**src/rtl/fft_input_buffer.sv**
```systemverilog
// Frame buffer in front of the first FFT stage: fills N samples, then serves one per request.
// Build option FFT_IN_BITREV_EN: serve in bit-reversed index order (otherwise natural order).
module fft_input_buffer #(
    parameter int Q     = 15,
    parameter int N     = 8,
    parameter int LOG2N = 3
) (
    input  logic                clk,
    input  logic                reset,
    input  logic                sample_valid,
    input  logic signed [Q:0]   sample_in,
    input  logic                valid_request,
    output logic                valid_packet,
    output logic                valid_out,
    output logic signed [Q:0]   data_out_real,
    output logic [3:0]          addr_out,
    output logic                frame_done,
    output logic                overflow,
    output logic                req_error
);

    typedef enum logic {FILL, SERVE} state_t;

    state_t             state, state_nxt;
    logic [LOG2N-1:0]   wr_ptr, rd_cnt, rd_idx;
    logic signed [Q:0]  buffer [N];
    logic               do_write, do_serve, last_write, last_serve;

`ifdef FFT_IN_BITREV_EN
    function automatic logic [LOG2N-1:0] bitrev(input logic [LOG2N-1:0] i);
        logic [LOG2N-1:0] r;
        for (int k = 0; k < LOG2N; k++) r[k] = i[LOG2N-1-k];
        return r;
    endfunction

    always_comb rd_idx = bitrev(rd_cnt);
`else
    always_comb rd_idx = rd_cnt;
`endif

    always_comb begin
        state_nxt  = state;
        do_write   = 1'b0;
        do_serve   = 1'b0;
        last_write = 1'b0;
        last_serve = 1'b0;
        case (state)
            FILL: begin
                do_write   = sample_valid;
                last_write = sample_valid && (wr_ptr == LOG2N'(N-1));
                if (last_write) state_nxt = SERVE;
            end
            SERVE: begin
                do_serve   = valid_request;
                last_serve = valid_request && (rd_cnt == LOG2N'(N-1));
                if (last_serve) state_nxt = FILL;
            end
            default: state_nxt = FILL;
        endcase
    end

    // Buffer has no reset: stale contents are never read before a full refill.
    always_ff @(posedge clk) begin
        if (do_write) buffer[wr_ptr] <= sample_in;
    end

    always_ff @(posedge clk) begin
        if (reset) begin
            state         <= FILL;
            wr_ptr        <= '0;
            rd_cnt        <= '0;
            valid_packet  <= 1'b0;
            valid_out     <= 1'b0;
            data_out_real <= '0;
            addr_out      <= '0;
            frame_done    <= 1'b0;
            overflow      <= 1'b0;
            req_error     <= 1'b0;
        end else begin
            state        <= state_nxt;
            // Drops together with the last response, rises the cycle after the last write.
            valid_packet <= (state_nxt == SERVE);
            valid_out    <= do_serve;
            frame_done   <= last_serve;
            req_error    <= (state == FILL) && valid_request;
            overflow     <= overflow | ((state == SERVE) && sample_valid);
            if (do_write) wr_ptr <= wr_ptr + 1'b1;
            if (do_serve) begin
                rd_cnt        <= rd_cnt + 1'b1;
                data_out_real <= buffer[rd_idx];
                addr_out      <= 4'(rd_idx);
            end
        end
    end

endmodule

```
**config.mk**
```make
export PLATFORM = ihp-sg13g2
export DESIGN_NAME = fft_input_buffer
export DESIGN_NICKNAME = d
export VERILOG_FILES = /design/src/rtl/fft_input_buffer.sv
export SDC_FILE = /design/constraint.sdc
export NUM_CORES = 1
export LEC_CHECK = 0
export ABC_AREA = 1
export BUFFER_PORTS_ARGS = -buffer_cell sg13g2_buf_2
export CORE_MARGIN = 18
export CORE_UTILIZATION = 55
export CTS_CLUSTER_DIAMETER = 120
export DETAILED_ROUTE_END_ITERATION = 10
export GPL_TIMING_DRIVEN = 0
export PLACE_DENSITY = 0.76
export SLEW_MARGIN = 20
export SYNTH_ARGS = -nofsm -noshare
export SYNTH_HDL_FRONTEND = slang
export SYNTH_SLANG_ARGS = --single-unit
```
**constraint.sdc**
```tcl
create_clock -name clk -period 3.05 [get_ports clk]
set_clock_uncertainty 0.15 [all_clocks]
set_input_delay 0.915 -clock clk [delete_from_list [all_inputs] [get_ports clk]]
set_output_delay 0.915 -clock clk [all_outputs]
set_load 0.005 [all_outputs]
```
# Word-level counts from Yosys, hierarchy flattened
# Memories as Yosys holds them, arrays and structs flattened. A register that Yosys moved wholly into a read port is not among the register bits.
# Index checks and enable logic that the tools add are counted.
[totals]
register_bits = 14
mem_bits_rw = 128
output_inout_bits = 25
elab_cells = 27
n_memories = 1
[classes]
addsub = 2
n_eq_ne = 2
n_mux = 7
bitwise = 2
reduce_logical = 5
[mem_list]
columns = ["name", "depth", "width", "rd", "rd_clocked_by_memory_dff", "write_ports", "line_no", "text"]
rows = [
  ["buffer", 8, 16, 1, 1, 1, "26", "logic signed [Q:0] buffer [N];"],
]
[op_table]
columns = ["op", "count"]
rows = [
  ["$add 3x1->3 const B", 2],
  ["$eq 3x3->1 const B", 2],
  ["$mux 1", 6],
  ["$logic_and 1x1->1", 4],
  ["$pmux 1 s2", 1],
  ["$reduce_or 2->1", 1],
  ["$not 1->1", 1],
  ["$or 1x1->1", 1],
]

# Depth between registers and ports, before layout
# Gate-level depths: netlist of the first run.
[logic_depth]
word_depth = 4
mapped_depth = 10
mapped_depth_nobuf = 8

# Worst setup path before layout of the first run
# No wires, ideal clock.
[synth_path]
path_type = "input -> register"
from = "in sample_valid"
to = "mem buffer[2][10] in the netlist's numbering"
setup_ps = 127
arrival_time_ps = 1504
required_ps = 2773
slack_ps = 1268
stages = 6
cell_sequence = "nor2b_2 -> nor2b_2 -> nand3_1 -> buf_4 -> buf_8 -> o21ai_1"
[synth_between]
elab_chain_len = 3
[synth_lines]
columns = ["item", "line_no", "text"]
rows = [
  ["start: declaration", "10", "input logic sample_valid,"],
  ["$mux 1", "47", "case (state)"],
  ["$mux 1", "64", "if (do_write) buffer[wr_ptr] <= sample_in;"],
  ["$mux 1 (implied by the code)", "64", ""],
  ["end: declaration", "26", ""],
]
# Every way passes these cells.

# Worst setup path in the final report of the first run
[layout_path]
from = "in valid_request"
to = "reg data_out_real[10], read port of buffer"
[layout_between]
elab_chain_len = 1
[layout_lines]
columns = ["item", "line_no", "text"]
rows = [
  ["start: declaration", "12", "input logic valid_request,"],
  ["$mux 1", "47", ""],
  ["end: declaration", "15", "output logic signed [Q:0] data_out_real,"],
]
# Every way passes these cells.
# A chain may end at the register's enable or synchronous reset.

==> results.md, run 1 <==
* Status: finished with violations
* Failing checks: max-fanout violations
* Clock sink count at 158
* Crit path to: data_out_real[10]$_SDFFE_PP0P_
* Critical-path top delay cell: buf_1
* Sw Share at 16.7%
* IO Count at 45
* First-pass GRT wire length at 45800 um
* Cell Rows at 41
* Routed Metal2 length at 14700 um
* Vias per cell at 5.59
* Post-route minimum period at 1.95 ns
* Crit path from: valid_request
* Hold Vio Cnt, Final at 0
* CTS Buf Count at 49
* Antenna Cells at 0
* CP delay by family, top: buffers and inverters
* Drt first pass iters at 7
* Worst setup margin at 1.10 ns
* H-tree Lvls at 5
* Initial antenna violation count at 0
* Sequential area share after synthesis at 56.9%
* Worst-skew pair later-pin latency at 0.37 ns
* Crit path largest cell delay at 0.21 ns
* Worst r2r dst: data_out_real[10]$_SDFFE_PP0P_
* Root Driver: buf_8
* Synth Register Bits at 158
* Critical Path Source Type: primary input
* Setup bufs post-CTS at 0
* Worst-path clk slew at 0.02 ns
* GP Congestion at 0.471
* Pwr Density at 343 nW/um2
* Critical Path Sink Type: register
* Final core utilization at 69.8%
* Worst Path Buf+Inv at 6
* PortBufs at 42
* Die height at 193 um
* Die area at 37300 um2
* Distinct cells, synth at 23
* Final Max Tran Viols at 0
* Clock share of power at 38.5%
* CTS tree: done
* Post-synthesis cell count at 844
* Area of the mapped netlist at 13600 um2
* Top cells by area, synth: dfrbpq_1 57%, nand2_1 12%, o21ai_1 9.2%
* WL/cell at 26.6 um
* Avg Inst Size Synth at 16.1 um2
* Syn. warnings at 1
* Share of cells above drive strength 1 at 13.4%
* Chip width at 193 um
* Placed cell area at 15500 um2
* Total track usage at 11.2%
* Nets at 1161
* Comb power frac at 6.1%
* Sequential share of power at 55.4%
* N_taps at 0
* Most frequent cell on the critical path: buf_2
* Fin area at 17000 um2
* Initial core utilization at 55.9%
* Hold buffer count at cts at 0
* Fin crit share at 64.0%
* Reg2reg path depth at 11
* Most common cell after layout, fill and taps aside: nand2_1
* Fmax achieved at 0.512 GHz
* Lkg Pwr at 0.565 uW
* Tightest Pin Transition at 0.317 ns
* Crit path cell chain: buf_2 -> nand2_2 -> buf_2 -> buf_1 -> inv_2 -> buf_2 -> buf_1 -> nand3_1 -> a21oi_1
* Worst path arrival time at 2.04 ns
* Reg2Reg Setup Slack at 1.32 ns
* Final ANT Viol Nets at 0
* Max-slew headroom at 87.4%
* Routed wire length at 30400 um
* Number of cells upsized or downsized after cts at 0
* Place WS at 0.716 ns
* Gr ovfl total at 0
* Initial DRC Count at 386
* Reg2Reg Launch Point: rd_cnt[0]$_SDFFE_PP0P_
* Max Root-Sink Buffers at 3
* MaxCap Viol Count at 0
* Power Internal at 4840 uW
* Crit Path Class: in2reg
* RSZ-0062 raised after global routing: false
* Min-Delay Path Class: reg2reg
* Area leader, netlist: dfrbpq_1
* VDD IR max at 4.64 mV
* Post-DP HPWL at 23700 um
* Max-fanout violation count at 1
* Fin cells at 1141
* Largest net degree at the start of global routing at 17
* Final setup fails at 0
* Vias in the first global route at 6531
* Placed cells at 1090
* P&R area growth vs syn at 24.8%
* Commonest non-fill, non-tap cells in the layout: 226 x nand2_1, 158 x dfrbpq_1, 158 x tiehi
* Required time at the worst-slack endpoint at 3.14 ns
* Switching pwr at 973 uW
* Metal3 wire len at 13900 um
* Setup TNS at 0 ns
* Core Footprint at 24300 um2
* DRC violations left at 0
* Levels on crit path at 9
* Metal4 WL at 1740 um
* Area share of the largest cell type after synthesis at 56.9%
* CP Max Fanout at 8
* Vias post-DR at 6380
## how the worst min path moves through the flow
stage / from / endpoint / cells after the start / slack [ns]
2_1_floorplan: buffer[2][10]$_DFFE_PP_ / buffer[2][10]$_DFFE_PP_ / 2 / 0.11
3_3_place_gp: overflow$_SDFF_PP0_ / overflow$_SDFF_PP0_ / 2 / 0.12
3_5_place_dp: buffer[0][0]$_DFFE_PP_ / buffer[0][0]$_DFFE_PP_ / 2 / 0.13
4_1_cts: buffer[0][0]$_DFFE_PP_ / buffer[0][0]$_DFFE_PP_ / 2 / 0.14
5_1_grt: buffer[3][0]$_DFFE_PP_ / buffer[3][0]$_DFFE_PP_ / 2 / 0.15
6_report: overflow$_SDFF_PP0_ / overflow$_SDFF_PP0_ / 2 / 0.13
## layout make-up
class	instances	area (um2)
Sequential cell	158	7740
Multi-Input combinational cell	574	4780
Clock inverter	2	10.9
Buffer	57	766
Clock buffer	49	1500
Timing Repair Buffer	89	722
Inverter	53	298
Fill cell	1172	7350
Tie cell	159	1150
## state kept, by name, summed over array words and instances, names as in the netlist
signal         count
buffer           128
data_out_real     16
addr_out           3
rd_cnt             3
wr_ptr             3
frame_done         1
overflow           1
req_error          1
state              1
valid_out          1
## synth_stat cells (all sizes together)
cell type,count
nor3,8
nor2b,37
buf,57
and2,1
dfrbpq,158
inv,53
a22oi,4
nand3,55
tielo,1
nand2b,25
nor2,31
a21oi,41
nand2,234
tiehi,1
o21ai,138
## power groups by stage
stage          Sequential, uW  Clock (uW)  Combinational, uW
2_1_floorplan            3220           0                249
5_1_grt                  3240        2350                400
4_1_cts                  3220        2250                346
3_3_place_gp             3230           0                323
3_5_place_dp             3240           0                342
6_report                 3220        2240                352
## cells by family after synthesis
logic type,after synthesis,share of synthesized area (%)
AOI/OAI and AO/OA,183,12.3
buffers and inverters,110,7.82
DFF,158,56.9
other,2,0.107
and+or+nand+nor,391,22.9
## worst reg2reg max path: cells and delay by family (launching register included)
family,cells,stage delay (ns)
AO/OA/AOI/OAI,1,0.09
buffers and inverters,5,0.78
flip-flops,1,0.19
AND/OR/NAND/NOR,5,0.41
## routing by layer
metal | GRT usage (%) | up-vias | share of wire [%]
Metal4 | 0.562 | 12 | 5.7
Metal3 | 18.5 | 214 | 46
Metal2 | 26.6 | 2855 | 48
Metal5 | 0 | - | 0.32
Metal1 | - | 3299 | -
## stage by stage
step | total power, uW | hold slack [ns]
after CTS | 5810 | 0.137
after detailed placement | 3580 | 0.129
after global routing | 5990 | 0.149
after global placement | 3550 | 0.123
final | 5810 | 0.131
after floorplan | 3470 | 0.115
(Power assumes the default switching activity.)
==> run 2: changes to the inputs <==
CORE_UTILIZATION = 54   (was 55)
PLACE_DENSITY = 0.78   (was 0.76)
clock period = 1.7 ns   (was 3.05 ns; I/O delays follow)
==> results.md, run 2 (synthesis gave the netlist of run 1 again) <==
* Critical Path Sink Type: register
* CP Max Fanout at 8
* Worst-skew pair later-pin latency at 0.37 ns
* First-pass GRT wire length at 47500 um
* Vias in the first global route at 6641
* Required time at the worst-slack endpoint at 1.79 ns
* Die area at 37900 um2
* DRC violations left at 0
* Routed wire length at 31300 um
* Status: finished with violations
* Hold WS at 0.137 ns
* Fin crit share at 91.3%
* CTS tree: done
* Final Max Tran Viols at 0
* Reg with most FFs: buffer
* Top flop regs: buffer x128, data_out_real x16
* IO Count at 45
* Min-Delay Path Class: reg2reg
* Chip width at 195 um
* P&R area growth vs syn at 24.9%
* Total track usage at 11.1%
* Initial antenna violation count at 0
* Initial DRC Count at 448
* VDD IR max at 22.8 mV
* Crit path largest cell delay at 0.17 ns
* GP Congestion at 0.491
* Fmax achieved at 0.644 GHz
* Tightest Pin Transition at 0.300 ns
* Share of cells above drive strength 1 at 14.1%
* Max-slew headroom at 88.0%
* Hold Vio Cnt, Final at 0
* Final ANT Viol Nets at 0
* Drt first pass iters at 4
* Antenna Cells at 0
* Post-route minimum period at 1.55 ns
* Root Driver: buf_8
* MaxCap Viol Count at 0
* Core Footprint at 24500 um2
* Crit Path Class: reg2reg
* RSZ-0062 raised after global routing: false
* PortBufs at 42
* Initial core utilization at 55.4%
* Nets at 1161
* H-tree Lvls at 5
* N_taps at 0
* Max Root-Sink Buffers at 3
* Critical Path Source Type: register
* Gr ovfl total at 0
* Crit path cell chain: buf_2 -> buf_4 -> buf_2 -> buf_4 -> buf_2 -> a21oi_1 -> o21ai_1 -> nand3_1 -> nand2_1 -> a21oi_1
* Vias per cell at 5.69
* Vias post-DR at 6490
* Setup TNS at 0 ns
* Pwr Density at 616 nW/um2
* Die height at 195 um
* Max-fanout violation count at 1
* CTS Buf Count at 49
* Critical-path top delay cell: dfrbpq_1
* Most common cell after layout, fill and taps aside: nand2_1
* Worst path arrival time at 1.64 ns
* Most frequent cell on the critical path: buf_2
* Max reg flops at 128
* Post-DP HPWL at 24100 um
* Largest net degree at the start of global routing at 17
* Cell Rows at 41
* Clock sink count at 158
* WL/cell at 27.4 um
* Failing checks: max-fanout violations
* Final setup fails at 0
* Lkg Pwr at 0.584 uW
* Commonest non-fill, non-tap cells in the layout: 226 x nand2_1, 158 x dfrbpq_1, 158 x tiehi
* Worst-path clk slew at 0.02 ns
run 2: cell count changes in the layout (fill, tap and decap cells not counted):
cell / before / now
buf_2: 60 / 68
buf_1: 57 / 49
run 2: final timing paths:
path / from / endpoint / slack (ns) / cells past startpoint
max reg2reg: rd_cnt[1]$_SDFFE_PP0P_ / data_out_real[13]$_SDFFE_PP0P_ / 0.15 / 10
max: rd_cnt[1]$_SDFFE_PP0P_ / data_out_real[13]$_SDFFE_PP0P_ / 0.15 / 10
min: buffer[4][8]$_DFFE_PP_ / buffer[4][8]$_DFFE_PP_ / 0.14 / 2
min reg2reg: buffer[4][8]$_DFFE_PP_ / buffer[4][8]$_DFFE_PP_ / 0.14 / 2
run 2: per-layer routing:
metal	GRT usage (%)	up-vias	wire length [um]
Metal4	0.707	19	1960
Metal1	-	3294	-
Metal2	27.3	2918	15300
Metal3	17.6	259	13900
Metal5	0	-	165
run 2: layout make-up:
cell class                 instances  area [um2]
buffer                            57         766
clock buffer                      49        1500
clock inverter                     2        10.9
fill                            1158        7560
inverter                          53         298
multi-input combinational        574        4780
sequential                       158        7740
tie                              159        1150
timing repair buffer              89         737
run 2: report_power, final:
part / switching, uW / internal (uW)
Clock: 1250 / 2790
Sequential: 147 / 5630
Combinational: 382 / 261
run 2: per-stage QoR:
| step | total power, uW | cell area [um2] | setup slack, ns | util, % | std cells |
|---|---|---|---|---|---|
| CTS | 10500 | 17000 | 0.0845 | 69.2 | 1141 |
| finish | 10500 | 17000 | 0.148 | 69.2 | 1141 |
| global placement | 6380 | 15100 | 0.0695 | 61.6 | 1043 |
| floorplan | 6220 | 14700 | 0.323 | - | 1001 |
| detailed placement | 6430 | 15500 | -0.206 | 63.0 | 1090 |
| global route | 10800 | 17000 | 0.0371 | 69.2 | 1141 |
run 2: what timing repair did:
action	CTS	global route
setup endpoints to repair	4	10
hold endpoints to repair	0	0
setup buffers	0	0
hold buffers	0	0
resized for setup	3	5
run 2: worst max-delay path, delay by kind of cell, from the launching register on:
family,cells,cell delay [ns]
flip-flops,1,0.17
AO/OA/AOI/OAI,3,0.23
AND/OR/NAND/NOR,2,0.23
buffers and inverters,5,0.65
==> run 3: changes to the inputs <==
MAX_ROUTING_LAYER = Metal4   (was unset)
RECOVER_POWER = 100   (was unset)
==> results.md, run 3 (synthesis gave the netlist of run 1 again) <==
* Core Footprint at 24500 um2
* Commonest non-fill, non-tap cells in the layout: 231 x nand2_1, 158 x dfrbpq_1, 158 x tiehi
* Drt first pass iters at 4
* Setup TNS at 0 ns
* Initial antenna violation count at 0
* Routed wire length at 31400 um
* Share of cells above drive strength 1 at 9.82%
* Fin crit share at 93.8%
* Metal4 WL at 1980 um
* MaxCap Viol Count at 0
* Hold Path Stages at 2
* Setup bufs post-CTS at 0
* P&R area growth vs syn at 23.5%
* Vias post-DR at 6508
* Required time at the worst-slack endpoint at 1.79 ns
* Chip width at 195 um
* Worst-path clk slew at 0.03 ns
* Worst-skew pair later-pin latency at 0.37 ns
* Fin area at 16800 um2
* Largest net degree at the start of global routing at 17
* Critical-path top delay cell: buf_1
* Post-route minimum period at 1.59 ns
* Failing checks: max-fanout violations
* Status: finished with violations
* N_taps at 0
* CTS tree: done
* Final setup fails at 0
* Metal3 wire len at 14100 um
* Max reg flops at 128
* Reg2Reg Launch Point: rd_cnt[1]$_SDFFE_PP0P_
* Critical Path Sink Type: register
* Top flop regs: buffer x128, data_out_real x16
* First-pass GRT wire length at 47600 um
* Crit Path Class: reg2reg
* Fmax achieved at 0.627 GHz
* CP Max Fanout at 8
* DRC violations left at 0
* Crit path from: rd_cnt[1]$_SDFFE_PP0P_
* Reg2reg path depth at 9
* Max-slew headroom at 88.1%
* H-tree Lvls at 5
* Final ANT Viol Nets at 0
* Final core utilization at 68.4%
* Gr ovfl total at 0
* Initial DRC Count at 498
* Max-fanout violation count at 1
* CTS Buf Count at 49
* Die area at 37900 um2
* WL/cell at 27.5 um
* GP Congestion at 0.605
* Post-DP HPWL at 24100 um
* Cell Rows at 41
* RSZ-0062 raised after global routing: false
* Nets at 1161
* Routed Metal2 length at 15300 um
* PortBufs at 42
* Reg2Reg Setup Slack at 0.11 ns
* Clock sink count at 158
* Worst r2r dst: data_out_real[10]$_SDFFE_PP0P_
* Hold Vio Cnt, Final at 0
* Total track usage at 15.4%
* Crit path cell chain: buf_1 -> nand2_2 -> inv_4 -> buf_8 -> buf_1 -> nand2_1 -> nand3_1 -> nand3_1 -> a21oi_1
* Placed cell area at 15500 um2
* Vias per cell at 5.70
* HP Start: buffer[2][1]$_DFFE_PP_
* IO Count at 45
* Pwr Density at 623 nW/um2
* Final Max Tran Viols at 0
* Worst path arrival time at 1.68 ns
* Vias in the first global route at 6680
* Hold endpoint: buffer[2][1]$_DFFE_PP_
* Lkg Pwr at 0.585 uW
* Max Root-Sink Buffers at 3
* Reg with most FFs: buffer
* Critical Path Source Type: register
* VDD IR max at 24.0 mV
* Root Driver: buf_8
* Initial core utilization at 55.4%
* Die height at 195 um
* Min-Delay Path Class: reg2reg
* Crit path largest cell delay at 0.22 ns
* Tightest Pin Transition at 0.299 ns
* Most common cell after layout, fill and taps aside: nand2_1
* Pwr Total at 10500 uW
* Antenna Cells at 0
run 3: metal layers:
| metal | track usage [%] | part of all wire, % | up-vias |
|---|---|---|---|
| Metal4 | 0.765 | 6.3 | 0 |
| Metal2 | 27.1 | 49 | 2971 |
| Metal3 | 17.7 | 45 | 241 |
| Metal5 | - | 0 | - |
| Metal1 | - | - | 3296 |
run 3: report_power, final:
part           switching (uW)  internal [uW]  total [uW]
registers                 148           5630        5780
clock network            1260           2790        4050
logic                     381            254         634
run 3: per-stage QoR:
| step | hold slack (ns) | setup slack, ns | cells |
|---|---|---|---|
| after global routing | 0.139 | 0.0253 | 1141 |
| after floorplan | 0.115 | 0.323 | 1001 |
| after global placement | 0.122 | 0.0695 | 1043 |
| after detailed placement | 0.127 | -0.206 | 1090 |
| after CTS | 0.136 | 0.0845 | 1141 |
| final | 0.137 | 0.106 | 1141 |
run 3: timing repair:
item / in CTS / in global routing
endpoints found under the setup margin: 4 / 10
hold buffers: 0 / 0
gates cloned: 0 / 0
resized for setup: 3 / 5
run 3: worst max path at each step:
| stage | endpoint | slack [ns] | cells after the start |
|---|---|---|---|
| floorplan | buffer[2][10]$_DFFE_PP_ | 0.32 | 6 |
| global placement | buffer[5][8]$_DFFE_PP_ | 0.07 | 8 |
| detailed placement | data_out_real[10]$_SDFFE_PP0P_ | -0.21 | 9 |
| CTS | data_out_real[13]$_SDFFE_PP0P_ | 0.08 | 10 |
| global route | data_out_real[5]$_SDFFE_PP0P_ | 0.03 | 9 |
| finish | data_out_real[10]$_SDFFE_PP0P_ | 0.11 | 9 |
run 3: layout make-up:
type | instances | area, um2
Fill cell | 1194 | 7760
Sequential cell | 158 | 7740
Multi-Input combinational cell | 574 | 4760
Clock buffer | 49 | 1500
Tie cell | 159 | 1150
Timing Repair Buffer | 89 | 693
Buffer | 57 | 633
Inverter | 53 | 298
Clock inverter | 2 | 10.9
run 3: critical path: cells and delay by family (launching register included):
| kind | cells | cell delay [ns] |
|---|---|---|
| compound gates | 1 | 0.10 |
| simple gates | 4 | 0.49 |
| buf+inv | 4 | 0.55 |
| flops | 1 | 0.17 |
